<file path="config.mk">
export PLATFORM = ihp-sg13g2
export DESIGN_NAME = mem_arbiter
export DESIGN_NICKNAME = d
export VERILOG_FILES = /design/src/rtl/mem_arbiter.sv
export SDC_FILE = /design/constraint.sdc
export NUM_CORES = 1
export LEC_CHECK = 0
export BUFFER_PORTS_ARGS = -buffer_cell sg13g2_buf_1
export CELL_PAD_IN_SITES_DETAIL_PLACEMENT = 0
export CELL_PAD_IN_SITES_GLOBAL_PLACEMENT = 1
export CORE_MARGIN = 20
export CORE_UTILIZATION = 44
export DETAILED_ROUTE_END_ITERATION = 16
export HOLD_SLACK_MARGIN = 0.03
export PLACE_DENSITY = 0.87
export SETUP_SLACK_MARGIN = 0.3
export SLEW_MARGIN = 25
export SYNTH_ARGS = -nofsm -noshare
export SYNTH_HDL_FRONTEND = slang
export SYNTH_SLANG_ARGS = --single-unit
export TNS_END_PERCENT = 20
</file>
<file path="constraint.sdc">
create_clock -name clk -period 6.5 [get_ports clk]
set_clock_uncertainty 0.15 [all_clocks]
set_input_delay 0.325 -clock clk [delete_from_list [all_inputs] [get_ports clk]]
set_output_delay 0.325 -clock clk [all_outputs]
set_load 0.02 [all_outputs]
</file>
<file path="src/rtl/mem_arbiter.sv">
// rtl/mem_arbiter.sv - instruction/data arbiter for a single-port memory with a fixed read delay
// Optional ARB_ROUND_ROBIN_EN: alternate I/D read grants on conflicts instead of fixed D priority.
module mem_arbiter #(
   parameter int READ_DELAY = 10,
   parameter int AW         = 16
) (
   input  logic          clk,
   input  logic          rst,
   input  logic          i_req,
   input  logic [AW-1:0] i_addr,
   output logic [31:0]   i_rdata,
   output logic          i_done,
   input  logic          d_rd,
   input  logic          d_wr,
   input  logic [AW-1:0] d_addr,
   input  logic [31:0]   d_wdata,
   output logic [31:0]   d_rdata,
   output logic          d_done,
   output logic [AW-1:0] m_addr,
   output logic [31:0]   m_wdata,
   output logic          m_rden,
   output logic          m_wren,
   input  logic [31:0]   m_rdata,
   output logic          busy
);

   localparam logic [7:0] DELAY = 8'(READ_DELAY);

   typedef enum logic [1:0] {
      IDLE   = 2'd0,
      DWRITE = 2'd1,
      READ   = 2'd2,
      RESP   = 2'd3
   } state_t;

   state_t        state;
   state_t        state_nx;
   logic [7:0]    cnt;
   logic [7:0]    cnt_nx;
   logic [AW-1:0] addr_q;
   logic [AW-1:0] addr_nx;
   logic [31:0]   wdata_q;
   logic [31:0]   wdata_nx;
   logic          owner_d;
   logic          owner_d_nx;
   logic          grant_d;
   logic          read_grant;
   logic          capture;

   // A read is granted only from IDLE when no write-back is pending.
   assign read_grant = (state == IDLE) && !d_wr && (d_rd || i_req);

`ifdef ARB_ROUND_ROBIN_EN
   logic last_d;

   // last_d=0 means I was granted last, so D wins the first conflict after reset.
   assign grant_d = d_rd && !(i_req && last_d);

   always_ff @(posedge clk or posedge rst) begin
      if (rst) begin
         last_d <= 1'b0;
      end else if (read_grant) begin
         last_d <= grant_d;
      end
   end
`else
   assign grant_d = d_rd;
`endif

   always_ff @(posedge clk or posedge rst) begin
      if (rst) begin
         state   <= IDLE;
         cnt     <= 8'd0;
         addr_q  <= '0;
         wdata_q <= 32'd0;
         owner_d <= 1'b0;
      end else begin
         state   <= state_nx;
         cnt     <= cnt_nx;
         addr_q  <= addr_nx;
         wdata_q <= wdata_nx;
         owner_d <= owner_d_nx;
      end
   end

   always_ff @(posedge clk or posedge rst) begin
      if (rst) begin
         i_rdata <= 32'd0;
         d_rdata <= 32'd0;
      end else if (capture) begin
         if (owner_d) begin
            d_rdata <= m_rdata;
         end else begin
            i_rdata <= m_rdata;
         end
      end
   end

   always_comb begin
      state_nx   = state;
      cnt_nx     = cnt;
      addr_nx    = addr_q;
      wdata_nx   = wdata_q;
      owner_d_nx = owner_d;
      m_addr     = '0;
      m_wdata    = 32'd0;
      m_rden     = 1'b0;
      m_wren     = 1'b0;
      i_done     = 1'b0;
      d_done     = 1'b0;
      capture    = 1'b0;
      case (state)
         IDLE: begin
            if (d_wr) begin
               addr_nx    = d_addr;
               wdata_nx   = d_wdata;
               owner_d_nx = 1'b1;
               state_nx   = DWRITE;
            end else if (read_grant) begin
               addr_nx    = grant_d ? d_addr : i_addr;
               owner_d_nx = grant_d;
               cnt_nx     = 8'd0;
               state_nx   = READ;
            end
         end
         DWRITE: begin
            m_addr   = addr_q;
            m_wdata  = wdata_q;
            m_wren   = 1'b1;
            state_nx = RESP;
         end
         READ: begin
            m_addr = addr_q;
            cnt_nx = cnt + 8'd1;
            if (cnt == DELAY) begin
               m_rden   = 1'b1;
               capture  = 1'b1;
               state_nx = RESP;
            end
         end
         RESP: begin
            i_done   = !owner_d;
            d_done   = owner_d;
            state_nx = IDLE;
         end
         default: state_nx = IDLE;
      endcase
   end

   assign busy = (state != IDLE);

endmodule

</file>
=== Word-level counts from Yosys, hierarchy flattened ===
Cells that the tools add are included.

* Output and inout port bits: 117
* Bits of input ports: 101
* Bits in registers: 123
* Word-level logic and storage cells: 52

* Add/sub/neg operators: 1
* Bitwise gates (word level): 1
* Eq/ne operators: 8
* Multiplexer cells: 19
* Reductions and logical operators: 16

{| class="wikitable"
|+ Operators by type and width
! operator !! count
|-
| 2-to-1 mux 16 bit || 4
|-
| 2-to-1 mux 32 bit || 1
|-
| 2-to-1 mux 8 bit || 2
|-
| case mux 8 bit (2 select lines) || 1
|-
| AND reduction 2 bit || 5
|-
| adder 8 x 1 -> 8 bit, second input constant || 1
|-
| == test 8 x 4 -> 1 bit, second input constant || 1
|-
| case mux 2 bit (4 select lines) || 1
|-
| 2-to-1 mux 1 bit || 7
|-
| 2-to-1 mux 2 bit || 3
|-
| inequality test 2 bit, second input constant || 3
|-
| nonzero test 2 bit || 3
|-
| == test 2 bit, second input constant || 2
|-
| inequality test 3 bit, second input constant || 1
|-
| AND reduction 3 bit || 1
|-
| == test 2 x 1 -> 1 bit, second input constant || 1
|-
| logical AND 1 bit || 2
|-
| logical NOT 1 bit || 2
|-
| logical NOT 2 bit || 1
|-
| OR reduction 2 bit || 1
|-
| logical OR 1 bit || 1
|-
| inverter 1 bit || 1
|}

=== Longest topological paths before layout ===
Gate-level depths: netlist of run 1.

* Depth in word-level cells: 6
* Mapped depth: 8

=== Worst setup path after synthesis of run 1 ===
No wires, ideal clock.

* Kind: reg2out
* From: reg state[0]
* To: out m_addr[10]
* Setup slack: 5160 ps
* Stages on the path, launching flop included: 8
* Data arrival time: 865 ps
* Required time: 6025 ps
* Cells stage by stage: dfrbpq_1 buf_8 nor2b_1 buf_1 or2_1 buf_2 buf_2 and2_1

* Cells in the longest elaborated chain, start to end: 3

{| class="wikitable"
|+ Ends and longest elaborated chain
! element !! RTL line !! text
|-
| start: declaration || 36 || <nowiki>state_t state;</nowiki>
|-
| start signal: assignment || 78 || <nowiki>state <= state_nx;</nowiki>
|-
| == test 2 bit or == test 2 x 1 -> 1 bit (tied branches) || 112 || <nowiki>case (state)</nowiki>
|-
| OR reduction 2 bit (no line) * || -- ||
|-
| 2-to-1 mux 16 bit * || 112 ||
|-
| end: declaration || 19 || <nowiki>output logic [AW-1:0] m_addr,</nowiki>
|}

Every way passes the cells marked *; elsewhere a longest branch is shown, timed or not.

=== Worst setup path after layout of run 1 ===
* From: reg state[0]
* To: out m_addr[8]

The elaborated chain is that of the path after synthesis.

==> flow_metrics.tcl, run 1 <==
set metrics [dict create \
    violations "max-fanout violations" \
    cts_tree "built" \
    place.gp.congestion 0.610 \
    worstPathArrival_ps 1700 \
    mostFrequentLayoutCell "sg13g2_buf_1" \
    fin_util 0.633 \
    critical_path.startpoint_type "flip-flop" \
    power-per-cell-area_mw_per_mm2 244 \
    postSynthAreaPerCell_um2 23.2 \
    worst_setup_hold_path_clk_slew_ps 20 \
    report.final.slew_viol_count 0 \
    die-height_um 190 \
    crit_path_frequent_cell "sg13g2_buf_1" \
    ys_warn_count 1 \
    layout-area-overhead-vs-synth_pct 40.9 \
    report.final.hold_viol_count 0 \
    min_delay_path_depth 2 \
    leakage_nw 644 \
    grt_util_all_layers 0.0839 \
    die_outline_area_mm2 0.0362 \
    portBuffers 217 \
    r2r.worst_path.cells 7 \
    avgRoutedWirePerCell_um 29.0 \
    cts_made_buffers 49 \
    dp.final_hpwl_um 17000 \
    fp.dieW_um 190 \
    drc 0 \
    place_inst 658 \
    placement.cell_area_mm2 0.0113 \
    number_of_global_route_vias_before_repair 4732 \
    type_of_element_capturing_the_critical_path "output port" \
    netlist_area_mm2 0.00992 \
    synthTopCellsByArea "sg13g2_dfrbpq_1, sg13g2_mux2_1, sg13g2_and2_1" \
    vias 4253 \
    yosysTopAreaCell "sg13g2_dfrbpq_1" \
    ratio_of_cells_with_drive_above_1_in_the_final_layout 0.0689 \
    io_pins 218 \
    placement_rows 39 \
    first_pass_iters 4 \
    slew-limit-headroom 0.875 \
    ir_drop_uv 2970 \
    layout.cells.most_common_list "sg13g2_buf_1, sg13g2_dfrbpq_1, sg13g2_mux2_1, sg13g2_dlygate4sd3_1, sg13g2_and2_1" \
    grt-ovfl-total 0 \
    cp_cell_sequence "nor2b_1, or2_1, buf_1, buf_1, and2_1, buf_1" \
    fanout_violations 1 \
    ctsRootBufferMaster "sg13g2_buf_8" \
    synth_cells 427 \
    finalSetupTns_ps 0 \
    vias_per_cell 5.42 \
    cts_buffer_depth 3 \
    rsz0062_at_grt "false" \
    route.final.wire_length_um 22800 \
    maximum_number_of_pins_on_one_net_before_global_route_repair 17 \
    grt_pass1_wl_um 34400 \
    hold_path.class "in -> reg" \
    num_antenna_cells 0 \
    seq_area_frac_synth 0.607 \
    fill_cells 1011 \
    cp_slowest_stage_delay_ps 310 \
    achievable-frequency_mhz 461 \
    crit_type "reg -> out" \
    pin_slew_with_the_least_headroom_to_its_limit_ps 313 \
    initial_core_util 0.449 \
    insertion_delay_ps 360 \
    htree_num_levels 5 \
    final-setup-viol-count 0 \
    drt_iter0_drc 144 \
    worstPathRequired_ps 6020 \
    fin_crit_sh 0.334 \
    tapcell.inserted 0 \
    drt.antenna.violating_nets 0 \
    max-cap-violations 0 \
    timing.critical_path.fanout_max 8 \
    core-area_mm2 0.0221 \
    cp_slowest_cell "sg13g2_nor2b_1" \
    cts.sinks 123 \
    initial_antenna_violation_count 0 \
    synth_top_area_frac 0.607 \
    synthesis.nets 528 \
    timing.reg2reg.setup_slack_ps 4420 \
    run_status "finished, violations left" \
    synth-seq-cells 123 \
    nNetsFinal 882 \
    final.min_clock_period_ps 2170 \
    synthDistinctLibCells 29 \
    instances_no_fill 784 \
    final_cell_area_mm2 0.0140 \
]
[logic make-up (layout without fill, tap and decap cells)]
logic type,count (synthesis),after routing,synth area share
DFF,123,123,0.607
xor gates and xnor gates,1,1,0.00146
and+or+nand+nor,118,118,0.108
AOI/OAI and AO/OA,53,53,0.0497
muxes,96,96,0.176
buffers and inverters,36,393,0.0582
[metrics by stage]
step / hold WS [ps] / setup slack, ps / total power [W]
after floorplan: 112 / 3710 / 0.00214
after global placement: 120 / 4500 / 0.00236
after detailed placement: 125 / 4450 / 0.00238
after CTS: 31.7 / 4340 / 0.00343
after global routing: 32.9 / 4200 / 0.00355
final: 49.3 / 4330 / 0.00341
[registers in the layout, summed over array words and instances, names as in the netlist]
signal / count
addr_q: 16
d_rdata: 32
i_rdata: 32
owner_d: 1
state: 2
wdata_q: 32
cnt: 8
[cell usage after synthesis (all sizes together)]
master  number
and2        67
nand3        5
a21o         3
or2          2
nor4         1
buf         32
or3          1
nor3         3
nand3b       1
xor2         1
nor2b        2
nand2       22
inv          4
nand2b       5
and3         1
dfrbpq     123
o21ai       30
a22oi        1
mux2        96
a21oi       19
and4         1
nor2         7
[routing by layer]
metal   GRT usage  vias to the layer above  wire length [um]
Metal1          -                     2266                 -
Metal2      0.203                     1948             11900
Metal3      0.139                       39             10700
Metal4          0                        0               196
Metal5          0                        -                 0
[repair_timing]
action | in CTS | in global routing
setup buffers | 0 | 0
hold endpoints to repair | 103 | 0
resized for setup | 0 | 0
hold buffers | 72 | 0
[power breakdown]
part / switching [W] / internal [W] / total [W]
clock network: 0.000280 / 0.000730 / 0.00101
registers: 0.000136 / 0.00152 / 0.00166
logic: 0.000404 / 0.000339 / 0.000743
[layout make-up]
cell class / instances / area (um^2) / area share
Clock inverter: 5 / 27.2 / 0.00195
Sequential cell: 123 / 6030 / 0.431
Inverter: 4 / 21.8 / 0.00156
Timing Repair Buffer: 335 / 3080 / 0.221
Multi-Input combinational cell: 268 / 3320 / 0.237
Clock buffer: 49 / 1500 / 0.108
[critical path, delay by kind of cell, from the launching register on]
| family | cells | cell delay (ps) |
|---|---|---|
| DFF | 1 | 260 |
| buffers and inverters | 3 | 480 |
| and+or+nand+nor | 3 | 590 |
[final timing paths]
| path | start | end |
|---|---|---|
| worst max-delay path | state[0] | m_addr[8] |
| worst min-delay path | m_rdata[9] | d_rdata[9] |
| worst max register to register | state[0] | d_rdata[5] |
| worst min register to register | addr_q[15] | addr_q[15] |
| max in group asynchronous | rst | i_rdata[4] |
| min in group asynchronous | rst | d_rdata[9] |
Note: power is estimated with default switching activity, not from simulation.
==> inputs of run 2 (changes only) <==
--- a/config.mk
+++ b/config.mk
@@ -5,14 +5,15 @@
 export SDC_FILE = /design/constraint.sdc
 export NUM_CORES = 1
 export LEC_CHECK = 0
+export ABC_AREA = 1
 export BUFFER_PORTS_ARGS = -buffer_cell sg13g2_buf_1
 export CELL_PAD_IN_SITES_DETAIL_PLACEMENT = 0
 export CELL_PAD_IN_SITES_GLOBAL_PLACEMENT = 1
 export CORE_MARGIN = 20
-export CORE_UTILIZATION = 44
+export CORE_UTILIZATION = 40
 export DETAILED_ROUTE_END_ITERATION = 16
 export HOLD_SLACK_MARGIN = 0.03
-export PLACE_DENSITY = 0.87
+export PLACE_DENSITY = 0.82
 export SETUP_SLACK_MARGIN = 0.3
 export SLEW_MARGIN = 25
 export SYNTH_ARGS = -nofsm -noshare
==> constraint.sdc (replaced) <==
create_clock -name clk -period 2.2 [get_ports clk]
set_clock_uncertainty 0.15 [all_clocks]
set_input_delay 0.11 -clock clk [delete_from_list [all_inputs] [get_ports clk]]
set_output_delay 0.11 -clock clk [all_outputs]
set_load 0.02 [all_outputs]
==> flow_metrics.tcl, run 2 <==
set metrics [dict create \
    run_status "finished, violations left" \
    violations "max-fanout violations" \
    layout-area-overhead-vs-synth_pct 45.4 \
    insertion_delay_ps 360 \
    report.final.slew_viol_count 0 \
    leakage_nw 776 \
    grt_pass1_wl_um 37900 \
    fill_cells 1341 \
    cts_tree "built" \
    critical_path.startpoint_type "flip-flop" \
    maximum_number_of_pins_on_one_net_before_global_route_repair 17 \
    io_pins 218 \
    route.final.wire_length_um 24900 \
    synth-seq-cells 123 \
    core-area_mm2 0.0256 \
    layout.cells.most_common_list "sg13g2_buf_1, sg13g2_dfrbpq_1, sg13g2_inv_1, sg13g2_dlygate4sd3_1, sg13g2_o21ai_1" \
    num_antenna_cells 0 \
    nNetsFinal 1111 \
    ctsRootBufferMaster "sg13g2_buf_8" \
    worstPathRequired_ps 1940 \
    drc 0 \
    yosysTopAreaCell "sg13g2_dfrbpq_1" \
    crit_path_frequent_cell "sg13g2_buf_1" \
    fin_hold_ws_ps 137 \
    rsz0062_at_grt "true" \
    worstPathArrival_ps 1510 \
    cts_made_buffers 49 \
    vias_per_cell 5.14 \
    cts_buffer_depth 3 \
    drt_iter0_drc 243 \
    finalSetupTns_ps 0 \
    achievable-frequency_mhz 565 \
    synth_top_area_frac 0.578 \
    place_inst 855 \
    initial_core_util 0.407 \
    number_of_global_route_vias_before_repair 5483 \
    max-cap-violations 0 \
    grt_util_all_layers 0.0827 \
    slew-limit-headroom 0.888 \
    vias 5203 \
    postSynthAreaPerCell_um2 17.3 \
    worst_setup_hold_path_clk_slew_ps 20 \
    synth_common_cells "sg13g2_dfrbpq_1, sg13g2_inv_1, sg13g2_o21ai_1" \
    power-per-cell-area_mw_per_mm2 663 \
    fp.dieW_um 201 \
    ratio_of_cells_with_drive_above_1_in_the_final_layout 0.118 \
    grt-ovfl-total 0 \
    cp_slowest_stage_delay_ps 210 \
    type_of_element_capturing_the_critical_path "output port" \
    synthDistinctLibCells 21 \
    largest_registers "d_rdata x32, i_rdata x32, wdata_q x32" \
    netlist_area_mm2 0.0104 \
    htree_num_levels 5 \
    mostFrequentLayoutCell "sg13g2_buf_1" \
    place.gp.congestion 0.547 \
    first_pass_iters 4 \
    final-setup-viol-count 0 \
    tapcell.inserted 0 \
    dp.final_hpwl_um 18100 \
    timing.critical_path.fanout_max 8 \
    placement_rows 42 \
    portBuffers 217 \
    cp_slowest_cell "sg13g2_dfrbpq_1" \
    seq_area_frac_synth 0.578 \
    avgRoutedWirePerCell_um 24.6 \
    hold_path.class "in -> reg" \
    instances_no_fill 1013 \
    synthesis.nets 702 \
    synth_cells 601 \
    ir_drop_uv 5920 \
    fanout_violations 1 \
    cp_cell_sequence "inv_1, nor2_1, inv_1, buf_1, buf_1, nor2_1, buf_1" \
    synthFlopType "sg13g2_dfrbpq_1" \
    initial_antenna_violation_count 0 \
    die_outline_area_mm2 0.0406 \
    report.final.hold_viol_count 0 \
    final_cell_area_mm2 0.0152 \
    crit_type "reg -> out" \
    drt.antenna.violating_nets 0 \
    placement.cell_area_mm2 0.0119 \
    ys_warn_count 1 \
    pin_slew_with_the_least_headroom_to_its_limit_ps 281 \
    cts.sinks 123 \
    final.min_clock_period_ps 1770 \
    synth_most_common_cell "sg13g2_dfrbpq_1" \
    die-height_um 201 \
    synthTopCellsByArea "sg13g2_dfrbpq_1, sg13g2_o21ai_1, sg13g2_nand2_2" \
    fin_crit_sh 0.805 \
]
[run 2: cell count changes after synthesis, moves of 12 or more]
cell and change:
sg13g2_o21ai_1 +61, sg13g2_mux2_1 -76, sg13g2_nor2_1 +57, sg13g2_nand2b_1 +12
sg13g2_and2_1 -66, sg13g2_nand2_2 +57, sg13g2_nor2b_1 +18, sg13g2_inv_1 +106
[run 2: stage by stage]
step           setup WS (ps)  utilization  power (W)
2_1_floorplan            653            -    0.00610
3_3_place_gp             603        0.466    0.00687
3_5_place_dp             576        0.466    0.00691
4_1_cts                  360        0.592     0.0101
5_1_grt                  242        0.592     0.0105
6_report                 429        0.592     0.0101
[run 2: cell families (layout without fill, tap and decap cells)]
logic type | Yosys count | in the layout | share of synthesized area
AOI/OAI and AO/OA | 120 | 120 | 0.104
and+or+nand+nor | 196 | 196 | 0.167
buffers and inverters | 142 | 554 | 0.115
muxes | 20 | 20 | 0.0348
DFF | 123 | 123 | 0.578
[run 2: per-layer routing]
layer / vias to the layer above / wire (um) / track usage
Metal5: - / 0 / 0
Metal4: 0 / 713 / 0.00110
Metal3: 85 / 10000 / 0.118
Metal2: 2336 / 14100 / 0.223
Metal1: 2782 / - / -
[run 2: final timing paths]
check                      startpoint          end  slack [ps]  cells past startpoint
setup / recovery             state[0]   m_wdata[8]         430                      7
hold / removal             d_wdata[0]   wdata_q[0]         140                      4
hold reg to reg            wdata_q[0]   wdata_q[0]         140                      2
min in group asynchronous         rst  wdata_q[19]         260                      3
max in group asynchronous         rst  i_rdata[31]         960                      6
setup reg to reg               cnt[2]   d_rdata[7]         570                      9
[run 2: cell type report]
class / instances / area (um^2) / share of cell area
Clock buffer: 49 / 1500 / 0.0992
Clock inverter: 5 / 27.2 / 0.00179
Inverter: 112 / 622 / 0.0410
Multi-Input combinational cell: 336 / 3200 / 0.211
Sequential cell: 123 / 6030 / 0.397
Timing Repair Buffer: 388 / 3780 / 0.249
[run 2: timing repair]
item                                    4_1_cts  5_1_grt
hold endpoints to repair                    121        0
setup buffers                                 0        0
resized for setup                             0        1
hold buffers                                104        0
endpoints found under the setup margin        0       13
[run 2: where the power goes]
part / switching, W / internal [W] / total [W]
sequential: 0.000294 / 0.00430 / 0.00459
clock: 0.000867 / 0.00216 / 0.00302
combinational: 0.00144 / 0.000993 / 0.00243
[run 2: critical path, delay by kind of cell, from the launching register on]
family / cells / cell delay, ps
simple gates: 2 / 250
buf+inv: 5 / 690
flops: 1 / 210
